--- config.mk ---
export PLATFORM = asap7
export DESIGN_NAME = note_sequencer_flat
export DESIGN_NICKNAME = d
export VERILOG_FILES = /design/src/rtl/note_sequencer_pkg.sv /design/src/rtl/note_sequencer_if.sv /design/src/rtl/sample_clk_divider.sv /design/src/rtl/note_sequencer.sv /design/src/flat_wrapper.sv
export SDC_FILE = /design/constraint.sdc
export NUM_CORES = 1
export LEC_CHECK = 0
export ABC_CLOCK_PERIOD_IN_PS = 930
export BUFFER_PORTS_ARGS = -buffer_cell BUFx4_ASAP7_75t_R
export CAP_MARGIN = 20
export CORE_ASPECT_RATIO = 0.5
export CORE_MARGIN = 1
export CORE_UTILIZATION = 63
export CORNER = TC
export DETAILED_ROUTE_END_ITERATION = 12
export PLACE_DENSITY = 0.86
export SLEW_MARGIN = 20
export SYNTH_ARGS = -nofsm -noshare
export SYNTH_HDL_FRONTEND = slang
export SYNTH_SLANG_ARGS = --single-unit
--- constraint.sdc ---
# times in ps, capacitances in fF
create_clock -name Clk -period 930 [get_ports Clk]
set_clock_uncertainty 20 [all_clocks]
set_input_delay 46.5 -clock Clk [delete_from_list [all_inputs] [get_ports Clk]]
set_output_delay 46.5 -clock Clk [all_outputs]
set_load 3 [all_outputs]
--- src/rtl/note_sequencer_pkg.sv ---
// Shared types and defaults for the note sequencer and its sample-clock divider.
package note_sequencer_pkg;

  localparam int unsigned DEF_CLK_DIV = 1042;
  localparam int unsigned DEF_ADDR_W  = 20;
  localparam int unsigned DEF_CNT_W   = 16;

  typedef enum logic [2:0] {
    ST_INIT = 3'd0,
    ST_IDLE = 3'd1,
    ST_ARM  = 3'd2,
    ST_PLAY = 3'd3,
    ST_DONE = 3'd4
  } seq_state_t;

endpackage

--- src/rtl/note_sequencer_if.sv ---
// Key-request and controller-handshake bundle between the keyboard/controller side and the sequencer.
interface note_sequencer_if
  import note_sequencer_pkg::*;
#(
  parameter int unsigned ADDR_W = DEF_ADDR_W,
  parameter int unsigned CNT_W  = DEF_CNT_W
) ();

  logic              key_valid;
  logic              key_ready;
  logic [ADDR_W-1:0] note_base;
  logic [CNT_W-1:0]  note_len;
  logic              increment;
  logic              count_inc;
  logic              ctrl_init;
  logic              new_note;
  logic              sample_clk;
  logic              count_done;
  logic [ADDR_W-1:0] sample_addr;
  logic              busy;

  modport master (
    output key_valid, note_base, note_len, increment, count_inc,
    input  key_ready, ctrl_init, new_note, sample_clk, count_done, sample_addr, busy
  );

  modport slave (
    input  key_valid, note_base, note_len, increment, count_inc,
    output key_ready, ctrl_init, new_note, sample_clk, count_done, sample_addr, busy
  );

endinterface

--- src/rtl/sample_clk_divider.sv ---
// Free-running divider producing the sample_clk level (high for the upper half of each period).
module sample_clk_divider
  import note_sequencer_pkg::*;
#(
  parameter int unsigned CLK_DIV = DEF_CLK_DIV
) (
  input  logic Clk,
  input  logic Reset,
  output logic sample_clk,
  output logic tick
);

  localparam int unsigned DIV_W = (CLK_DIV > 1) ? $clog2(CLK_DIV) : 1;
  localparam logic [DIV_W-1:0] LAST = DIV_W'(CLK_DIV - 1);
  localparam logic [DIV_W-1:0] HALF = DIV_W'(CLK_DIV / 2);

  logic [DIV_W-1:0] div_cnt;
  logic [DIV_W-1:0] div_next;

  always_comb begin
    div_next = (div_cnt == LAST) ? '0 : div_cnt + DIV_W'(1);
  end

  // sample_clk is registered from the next count so it always matches div_cnt >= HALF
  always_ff @(posedge Clk) begin
    if (Reset) begin
      div_cnt    <= '0;
      sample_clk <= 1'b0;
    end else begin
      div_cnt    <= div_next;
      sample_clk <= (div_next >= HALF);
    end
  end

  assign tick = (div_cnt == LAST);

endmodule

--- src/rtl/note_sequencer.sv ---
// Note-side sequencer: accepts key requests, announces notes, and walks the sample address/count.
module note_sequencer
  import note_sequencer_pkg::*;
#(
  parameter int unsigned CLK_DIV = DEF_CLK_DIV,
  parameter int unsigned ADDR_W  = DEF_ADDR_W,
  parameter int unsigned CNT_W   = DEF_CNT_W
) (
  input  logic Clk,
  input  logic Reset,
  note_sequencer_if.slave bus
);

  localparam logic [2:0] S_INIT = ST_INIT;
  localparam logic [2:0] S_IDLE = ST_IDLE;
  localparam logic [2:0] S_ARM  = ST_ARM;
  localparam logic [2:0] S_PLAY = ST_PLAY;
  localparam logic [2:0] S_DONE = ST_DONE;

  logic [2:0]        state, state_d;
  logic              ctrl_init_q, ctrl_init_d;
  logic              new_note_q, new_note_d;
  logic [ADDR_W-1:0] addr_q, addr_d;
  logic [CNT_W-1:0]  count_q, count_d;
  logic [CNT_W-1:0]  len_q, len_d;
  logic              count_done;
  logic              div_tick_unused;

  sample_clk_divider #(.CLK_DIV(CLK_DIV)) u_div (
    .Clk        (Clk),
    .Reset      (Reset),
    .sample_clk (bus.sample_clk),
    .tick       (div_tick_unused)
  );

  // Done only counts while a note is live; IDLE keeps the stale count from the last note
  assign count_done = ((state == S_PLAY) || (state == S_DONE)) && (count_q >= len_q);

  always_ff @(posedge Clk) begin
    if (Reset) begin
      state       <= S_INIT;
      ctrl_init_q <= 1'b0;
      new_note_q  <= 1'b0;
      addr_q      <= '0;
      count_q     <= '0;
      len_q       <= CNT_W'(1);
    end else begin
      state       <= state_d;
      ctrl_init_q <= ctrl_init_d;
      new_note_q  <= new_note_d;
      addr_q      <= addr_d;
      count_q     <= count_d;
      len_q       <= len_d;
    end
  end

  always_comb begin
    state_d     = state;
    ctrl_init_d = 1'b0;
    new_note_d  = 1'b0;
    addr_d      = addr_q;
    count_d     = count_q;
    len_d       = len_q;
    case (state)
      // INIT holds one extra cycle so the init pulse is seen while still in INIT
      S_INIT: begin
        if (!ctrl_init_q) ctrl_init_d = 1'b1;
        else              state_d     = S_IDLE;
      end
      S_IDLE: begin
        if (bus.key_valid) begin
          addr_d     = bus.note_base;
          count_d    = '0;
          len_d      = (bus.note_len == '0) ? CNT_W'(1) : bus.note_len;
          new_note_d = 1'b1;
          state_d    = S_ARM;
        end
      end
      S_ARM: state_d = S_PLAY;
      S_PLAY: begin
        if (bus.increment) addr_d = addr_q + ADDR_W'(1);
        if (bus.count_inc && (count_q < len_q)) count_d = count_q + CNT_W'(1);
        if (count_done) state_d = S_DONE;
      end
      S_DONE: state_d = S_IDLE;
      default: state_d = S_INIT;
    endcase
  end

  assign bus.key_ready   = (state == S_IDLE);
  assign bus.busy        = (state == S_ARM) || (state == S_PLAY);
  assign bus.count_done  = count_done;
  assign bus.ctrl_init   = ctrl_init_q;
  assign bus.new_note    = new_note_q;
  assign bus.sample_addr = addr_q;

endmodule

--- src/flat_wrapper.sv ---
// flat-port wrapper written by rule: the top's interface ports become plain ports
module note_sequencer_flat import note_sequencer_pkg::*;
#(
  parameter int unsigned CLK_DIV = DEF_CLK_DIV,
  parameter int unsigned ADDR_W  = DEF_ADDR_W,
  parameter int unsigned CNT_W   = DEF_CNT_W
)
  (Clk, Reset, bus_key_valid, bus_note_base, bus_note_len, bus_increment, bus_count_inc, bus_key_ready, bus_ctrl_init, bus_new_note, bus_sample_clk, bus_count_done, bus_sample_addr, bus_busy);
  note_sequencer_if #(.ADDR_W(ADDR_W), .CNT_W(CNT_W)) bus_i ();
  input  logic Clk;
  input  logic Reset;
  input wire logic [$bits(bus_i.key_valid)-1:0] bus_key_valid;
  input wire logic [$bits(bus_i.note_base)-1:0] bus_note_base;
  input wire logic [$bits(bus_i.note_len)-1:0] bus_note_len;
  input wire logic [$bits(bus_i.increment)-1:0] bus_increment;
  input wire logic [$bits(bus_i.count_inc)-1:0] bus_count_inc;
  output wire logic [$bits(bus_i.key_ready)-1:0] bus_key_ready;
  output wire logic [$bits(bus_i.ctrl_init)-1:0] bus_ctrl_init;
  output wire logic [$bits(bus_i.new_note)-1:0] bus_new_note;
  output wire logic [$bits(bus_i.sample_clk)-1:0] bus_sample_clk;
  output wire logic [$bits(bus_i.count_done)-1:0] bus_count_done;
  output wire logic [$bits(bus_i.sample_addr)-1:0] bus_sample_addr;
  output wire logic [$bits(bus_i.busy)-1:0] bus_busy;
  assign bus_i.key_valid = bus_key_valid;
  assign bus_i.note_base = bus_note_base;
  assign bus_i.note_len = bus_note_len;
  assign bus_i.increment = bus_increment;
  assign bus_i.count_inc = bus_count_inc;
  assign bus_key_ready = bus_i.key_ready;
  assign bus_ctrl_init = bus_i.ctrl_init;
  assign bus_new_note = bus_i.new_note;
  assign bus_sample_clk = bus_i.sample_clk;
  assign bus_count_done = bus_i.count_done;
  assign bus_sample_addr = bus_i.sample_addr;
  assign bus_busy = bus_i.busy;
  note_sequencer #(.CLK_DIV(CLK_DIV), .ADDR_W(ADDR_W), .CNT_W(CNT_W)) u_core (.Clk(Clk), .Reset(Reset), .bus(bus_i));
endmodule
# Word-level counts from Yosys, hierarchy flattened
# Cells that the tools add are included.
# word_totals
word_cells,53
reg_bits,69
out_inout_bits,26
# op_classes
n_eq_ne,10
n_reduce_logical,13
n_mux,14
bitwise_logic,2
n_addsub,3
order_cmp,3
# op_table
operator,count
16-bit 2-to-1 mux,3
20-bit 2-to-1 mux,2
20-bit case mux with 2 select lines,1
16-bit case mux with 2 select lines,1
"20-bit by 1-bit adder with 20-bit output, second input constant",1
"16-bit by 1-bit adder with 16-bit output, second input constant",1
16-bit greater-or-equal comparator,1
16-bit logical NOT,1
16-bit less-than comparator,1
3-bit case mux with 5 select lines,1
"11-bit by 1-bit adder with 11-bit output, second input constant",1
"11-bit equality test, second input constant",1
"11-bit by 10-bit greater-or-equal comparator with 1-bit output, second input constant",1
11-bit 2-to-1 mux,1
3-bit 2-to-1 mux,3
3-bit AND reduction,3
"2-bit != test, second input constant",4
"3-bit by 2-bit equality test with 1-bit output, second input constant",2
2-bit OR reduction,2
"3-bit by 1-bit equality test with 1-bit output, second input constant",1
"3-bit equality test, second input constant",1
3-bit logical NOT,1
1-bit logical AND,2
1-bit logical OR,2
other kinds (5),7

# Depth between registers and ports, before layout
# Gate-level depths: netlist of the first run.
# depth
word_depth,5
ltp_mapped,9

# By module
# A second synthesis of the first run with hierarchy kept.
# unflattened
hier_cells,472
area_unflattened_um2,57.387
# by_module_without_submodules
mod,area_per_inst_um2,cells_each,seq_area_each_um2,instances
note_sequencer,49.164,413,16.621,1
sample_clk_divider,8.223,59,3.499,1

# Least setup slack after synthesis of the first run
# OpenSTA, ideal clock, no wires.
# synth_timing
path_kind,reg-to-reg
from,register u_core.addr_q[0] (netlist: u_core.bus.sample_addr[0])
to,register u_core.addr_q[19] (netlist: u_core.bus.sample_addr[19])
n_path_buf,1
t_arrival_ps,351.6
t_required_ps,891.4
stages_incl_launch_ff,9
slack_ps,539.8
cell_sequence,DFFHQNx1 > OR4x1 > OR5x1 > OR4x1 > BUFx3 > OR4x1 > OR3x1 > OAI21x1 > AO22x2
# synth_via
elab_chain_cells,3
# synth_rtl
element,line,text
start: declaration,note_sequencer.sv:23,"logic [ADDR_W-1:0] addr_q, addr_d;"
start signal: assignment,note_sequencer.sv:51,addr_q <= addr_d;
20-bit by 1-bit adder with 20-bit output,note_sequencer.sv:81,if (bus.increment) addr_d = addr_q + ADDR_W'(1);
20-bit 2-to-1 mux,note_sequencer.sv:81,
20-bit case mux with 2 select lines,note_sequencer.sv:64,case (state)
# Every way passes these cells. The select of a mux whose other input is x is not followed.
# A chain may end at the register's enable or synchronous reset.

# Worst setup path after layout of the first run
# layout_timing
from,register u_core.count_q[7]
to,output bus_count_done
# layout_via
elab_chain_cells,2
# layout_rtl
element,line,text
start: declaration,note_sequencer.sv:24,"logic [CNT_W-1:0] count_q, count_d;"
start signal: assignment,note_sequencer.sv:52,count_q <= count_d;
16-bit greater-or-equal comparator,note_sequencer.sv:37,assign count_done = ((state == S_PLAY) || (state == S_DONE)) && (count_q >= len_q);
1-bit logical AND,note_sequencer.sv:37,
end: declaration,flat_wrapper.sv:21,output wire logic [$bits(bus_i.count_done)-1:0] bus_count_done;
# Every way passes these cells.

==> results.md, run 1 <==
- Synth top cells by count: 70 x INVx1, 69 x DFFHQNx1, 57 x AO21x1, 35 x OA211x2, 30 x AND3x1
- R2r endpoint: u_core.bus.sample_addr[9]
- Die width: roughly 16 um
- Fin nets: ~610
- Req. time, crit path: roughly 860 ps
- Final Hold Viols: 0
- H-tree levels: 3
- First-pass GRT wire length: about 1900 um
- Post-Route WL: 1190 um
- Yosys top cell area share: 33.7%
- CORE AREA: between 90 and 100 um^2
- Crit share post-route: 51.5%
- Synth area leader: DFFHQNx1
- Clock Tree Root: BUFx4
- Gp weighted congestion: about 0.56
- Ys flop type: DFFHQNx1
- Max VDD drop: 0.00157 V
- Synth Instances: slightly above 500
- Slew HR: 28.5%
- Worst-Margin Slew: 229 ps
- Max-Cap Viols: 0
- Dpl hpwl: between 800 and 900 um
- Status: finished, final reports clean
- Top post-synthesis cells by area: DFFHQNx1 34%, AO21x1 8.4%, OA211x2 6.8%
- Diodes inserted: 0
- Worst Hold Path EP: u_core.len_q[7]
- DIE HEIGHT: between 8 and 9 um
- RR Startpoint: u_core.state[0]
- Wire per inst: ~1.9 um
- Max Clk Rate: roughly 2.1 GHz
- RSZ-0062 raised after global routing: no
- Syn Std Cell Area: slightly below 60 um^2
- Synth-to-layout area growth: 17.1%
- Startpoint types: flip-flop
- All-Layer GR Usage: 10.6%
- Worst setup EP type: output port
- First-pass DRT Iterations: 4
- Kind of critical path: flip-flop to output port
- Top-count cell post-synth: INVx1
- Yosys cell types: 32
- I/O Pins: 67
- Rows: 25
- Average vias per placed instance: around 7.7
- Via Count: slightly below 5,000
- Port buffer count: between 60 and 70
- Setup slack, reg-to-reg: about 460 ps
- Asr flop ratio synth: 0%
- Cell Pwr Density: 4520 nW/um^2
- Setup TNS: 0 ps
- Average size of a mapped cell: ~0.12 um^2
- Final setup violation count: 0
- Fin. max-slew vios: 0
- Clock buffer count from CTS: 9
- HP Start: bus_note_len[7]
- Post-CTS Resized: 0
- Post-Synthesis Net Count: 544
- R2R depth: 7
- Layout cell share with drive strength beyond 1: between 30% and 40%
- Seq/Total Area, Yosys: between 30% and 40%
- Min-Delay Path Depth: 2
- Clk slew on worst S/H paths: between 20 and 25 ps
- Critical path peak fanout: 17
- Final hold slack: between 3 and 4 ps
- Die ar.: roughly 140 um^2
- DRC viols: 0
- Largest net degree at the start of global routing: between 40 and 50
- Hold_buf cts: 1
- Initial core utilization: around 64%
- Post-detailed-route count of antenna-violating nets: 0
- Iter 0 DRT Violations: 97
- Clock latency on the worst-skew pair: 64 ps
- Worst EP arrival: 412 ps
- Vias in the first global route: ~4,300
- Synth Register Bits: a little under 70
- CTS tree: done
- Leak Pwr: slightly below 0.07 uW
- Post-layout util: about three quarters
- Synthesis Warnings: 1
- Sink Count: slightly below 70
- Minimum clock period: 479 ps
- HP Class: primary input to flip-flop
- Remaining Overflow, GRT: 0
- Post-CTS Setup Bufs: 0
- CTS Buffer Depth: 2
[cell families (layout without fill, tap and decap cells)]
| kind of cell | count (synthesis) | in the layout | synth area share (%) |
|---|---|---|---|
| simple gates | 167 | 167 | 25.7 |
| compound gates | 156 | 156 | 28.6 |
| buf+inv | 98 | 171 | 8.58 |
| flops | 69 | 69 | 33.7 |
| xor+xnor | 11 | 11 | 2.96 |
| fa+ha+maj | 2 | 2 | 0.440 |
[metrics by stage]
stage	area (um^2)	worst slack, ps	total power [uW]	cells
after global placement	65.9	473	233	592
final	69.9	451	316	626
after detailed placement	65.9	467	234	592
after global routing	69.9	439	324	626
after floorplan	59.7	540	211	503
after CTS	68.4	453	314	609
[how the worst max path moves through the flow]
| stage | slack, ps | end | startpoint |
|---|---|---|---|
| 6_report | 451 | bus_count_done | u_core.count_q[7] |
| 5_1_grt | 439 | bus_count_done | u_core.count_q[7] |
| 4_1_cts | 453 | bus_count_done | u_core.count_q[7] |
| 3_5_place_dp | 467 | u_core.bus.sample_addr[0] | u_core.state[0] |
| 3_3_place_gp | 473 | u_core.bus.sample_addr[0] | u_core.state[0] |
| 2_1_floorplan | 540 | u_core.bus.sample_addr[19] | u_core.bus.sample_addr[0] |
[placed cells by master, fill, tap and decap left out, types with 3 or more instances in the layout]
cell / instances
AND3x1: 30
OA211x2: 35
XNOR2x2: 10
AOI21x1: 6
OAI21x1: 11
AO22x1: 18
AND5x1: 3
AND2x2: 27
BUFx6f: 3
BUFx2: 16
NOR2x1: 29
AO221x1: 6
DFFHQNx1: 69
NAND2x1: 23
OR3x1: 18
INVx1: 70
OA21x2: 15
BUFx4: 75
AO21x1: 57
OR5x1: 5
OR2x2: 6
OR4x1: 17
AND4x1: 7
[metal layers]
metal,vias up,GRT usage (%),wire length (um)
M7,-,0,0
M1,1907,-,-
M2,2560,23.6,455
M4,50,4.39,132
M6,0,0,0
M5,0,2.98,40
M3,284,20.4,561
[cell type report]
cell class	count	area (um^2)
Clock inverter	2	0.175
Inverter	70	3.06
Clock buffer	14	2.27
Sequential cell	69	20.1
Multi-Input combinational cell	336	34.4
Fill cell	463	22.7
Timing Repair Buffer	85	8.35
Tap cell	50	1.46
[flip-flops by register name (all words and copies together) (netlist names)]
signal	count
u_core.state	3
u_core.len_q	16
u_core.u_div.div_cnt	11
u_core.count_q	16
u_core.u_div.sample_clk	1
u_core.bus.ctrl_init	1
u_core.bus.new_note	1
u_core.bus.sample_addr	20
[where the power goes]
part | internal, uW | leakage (uW) | switching, uW
logic | 58.2 | 0.0500 | 52.7
registers | 110 | 0.0152 | 12.4
clock network | 49.8 | 0.00339 | 32.9
total | 218 | 0.0686 | 98.0
[critical path: stages, from the launching register on]
cell and delay (ps):
DFFHQNx1 82, XNOR2x2 46, OA211x2 38, NAND2x1 13
OA31x2 31, AO21x1 63, NAND2x1 22, OA21x2 22
BUFx4 28
Power figures use the tool's default switching activity.
==> inputs of run 2 (changes only) <==
ABC_AREA = 1   (was not set)
ABC_CLOCK_PERIOD_IN_PS = 390   (was 930)
CORE_UTILIZATION = 54   (was 63)
PLACE_DENSITY = 0.77   (was 0.86)
clock period = 390 ps   (was 930 ps; I/O delays follow)
==> results.md, run 2 <==
- Remaining Overflow, GRT: 0 (unchanged)
- Critical path peak fanout: 5 (-12)
- Seq/Total Area, Yosys: 27.7% (-6.0 points)
- Gp weighted congestion: 0.553 (-1.3%)
- Largest family of logic cells by synthesized area: simple AND/OR/NAND/NOR gates
- Clock latency on the worst-skew pair: 65 ps (+2 ps)
- Req. time, crit path: 351 ps (-513 ps)
- Post-Route WL: 1330 um (+11%)
- I/O Pins: 67 (unchanged)
- Asr flop ratio synth: 0% (unchanged)
- H-tree levels: 3 (unchanged)
- Syn Std Cell Area: 72.7 um^2 (+22%)
- Via Count: 5,326 (+11%)
- Setup slack, reg-to-reg: 43 ps (-417 ps)
- Vias in the first global route: 5,009 (+17%)
- Startpoint types: flip-flop
- Worst Hold Path EP: u_core.len_q[0]
- Crit share post-route: a little over nine tenths
- Yosys top cell area share: 27.7% (-6.0 points)
- Synth top cells by count: 88 x NAND2x1, 79 x INVx1, 69 x DFFHQNx1, 57 x NOR2x1, 49 x AOI21x1
- Clock buffer count from CTS: 9 (unchanged)
- Kind of critical path: flip-flop to output port
- Top-count cell post-synth: NAND2x1
- Adder-Cell Fraction of Synth Area: 0% (-0.44 points)
- Final Hold Viols: 0 (unchanged)
- Synth Instances: 606 (+20%)
- Post-detailed-route count of antenna-violating nets: 0 (unchanged)
- Fin nets: 785 (+28%)
- Average size of a mapped cell: 0.120 um^2 (+1.1%)
- Largest net degree at the start of global routing: 32 (-35%)
- Fin. max-slew vios: 0 (unchanged)
- Iter 0 DRT Violations: 56 (-42%)
- Worst-Margin Slew: 126 ps (-102 ps)
- Rows: 30 (+20%)
- Average vias per placed instance: 6.58 (-14%)
- First-pass GRT wire length: 2250 um (+17%)
- Post-CTS Resized: 0 (unchanged)
- Die ar.: 188 um^2 (+34%)
- Dpl hpwl: 957 um (+15%)
- Ys flop type: DFFHQNx1
- Clk slew on worst S/H paths: 25 ps (+2 ps)
- R2r endpoint: u_core.count_q[4]
- Max Clk Rate: approximately 2.7 GHz
- Post-Synthesis Net Count: 647 (+19%)
- Die width: 18.4 um (+17%)
- DRC viols: 0 (unchanged)
- DIE HEIGHT: 10.2 um (+15%)
- Max VDD drop: 0.00379 V (+140%)
- Final hold slack: 3.18 ps (+0.143 ps)
- # fillers: 688 (+49%)
- Final setup violation count: 0 (unchanged)
- Yosys cell types: 36 (+13%)
- Max-Cap Viols: 0 (unchanged)
- HP Start: bus_note_len[6]
- First-pass DRT Iterations: 4 (unchanged)
- Layout cell share with drive strength beyond 1: 39.1% (+4.4 points)
- Wire per inst: 1.64 um (-14%)
- Commonest non-fill, non-tap cell in the layout: NAND2x1
- All-Layer GR Usage: 9.12% (-1.4 points)
- Initial core utilization: 54.8% (-9.6 points)
- Sink Count: 69 (unchanged)
- Clock Tree Root: BUFx4
- Synth-to-layout area growth: 20.4%
- Worst setup EP type: output port
- Critical Path Source: u_core.count_q[10]
- Max reg flops: 20 (unchanged)
- Top post-synthesis cells by area: DFFHQNx1 28%, NAND2x1 11%, AOI21x1 7.9%
- HP Class: primary input to flip-flop
- RR Startpoint: u_core.count_q[13]
- Synth area leader: DFFHQNx1
- RSZ-0062 raised after global routing: no
- Diodes inserted: 0 (unchanged)
- Compound-Gate Fraction of Synth Area: 24.9% (-3.7 points)
- CTS tree: done
- Leak Pwr: 0.0872 uW (+27%)
- Worst EP arrival: 328 ps (-84 ps)
- Synthesis Warnings: 1 (unchanged)
- Status: finished, final reports clean
- Slew HR: 60.5% (+32 points)
- CTS Buffer Depth: 2 (unchanged)
- Post-synthesis simple-gate area fraction: 30.3% (+4.6 points)
- R2R depth: 10 (+3)
- Synth Register Bits: 69 (unchanged)
- Min-Delay Path Depth: 5 (+3)
- Xor/xnor cell area share of the yosys netlist: 7.58% (+4.6 points)
- Minimum clock period: roughly 370 ps
- Setup TNS: 0 ps (unchanged)
- Port buffer count: 66 (unchanged)
- Most frequent cells in the layout: 88 x NAND2x1, 82 x BUFx2, 79 x INVx1
- Cell Pwr Density: 9360 nW/um^2 (+110%)
- CORE AREA: 133 um^2 (+43%)
- Design Power: 819 uW (+160%)
[run 2: routing by layer]
metal,global-route usage (%),vias to the layer above,wire length [um]
M6,0,0,0
M4,3.21,45,100
M2,20.3,2853,535
M7,0,-,0
M3,18.3,220,647
M1,-,2208,-
M5,2.45,0,42
[run 2: cells by family after synthesis]
kind of cell	after synthesis
AND/OR/NAND/NOR	221
AO/OA/AOI/OAI	165
buffers and inverters	117
flip-flops	69
XOR/XNOR	34
[run 2: cell type report]
type                       count  area (um^2)  share of cell area, %
timing repair buffer         156         13.5                   15.4
clock buffer                  12         2.00                   2.28
multi-input combinational    420         45.6                   52.1
tap                           60         1.75                   2.00
inverter                      88         3.99                   4.56
sequential                    69         20.1                   23.0
clock inverter                 4        0.569                  0.650
[run 2: worst max path at each step]
stage,endpoint,slack (ps)
floorplan,u_core.count_q[15],76
global placement,u_core.count_q[15],48
detailed placement,u_core.count_q[15],43
CTS,bus_count_done,22
global route,bus_count_done,6
finish,bus_count_done,22
[run 2: worst max-delay path, cell delays in order, from the launching register on]
cell	delay, ps
DFFHQNx1	81
INVx1	31
NAND2x1	19
AOI21x1	15
INVx1	15
OAI21x1	13
AOI21x1	16
OAI21x1	20
AND2x2	25
BUFx4	28
[run 2: report_power, final]
part | switching, uW | internal (uW) | total [uW]
Combinational | 178 | 157 | 335
Sequential | 31.4 | 257 | 289
Clock | 86.7 | 109 | 195
Total | 296 | 523 | 819
[run 2: through the flow]
step	worst slack [ps]	utilization, %	std cells	area, um^2
3_3_place_gp	48.3	59.6	711	79.0
6_report	22.4	66.0	809	87.5
4_1_cts	21.8	65.9	806	87.3
5_1_grt	5.71	66.0	809	87.5
2_1_floorplan	75.5	-	606	72.7
3_5_place_dp	43.0	59.6	711	79.0
[run 2: repair_timing]
action,4_1_cts,5_1_grt
hold buffers,79,3
endpoints found under the hold margin,41,3
setup buffers,0,0
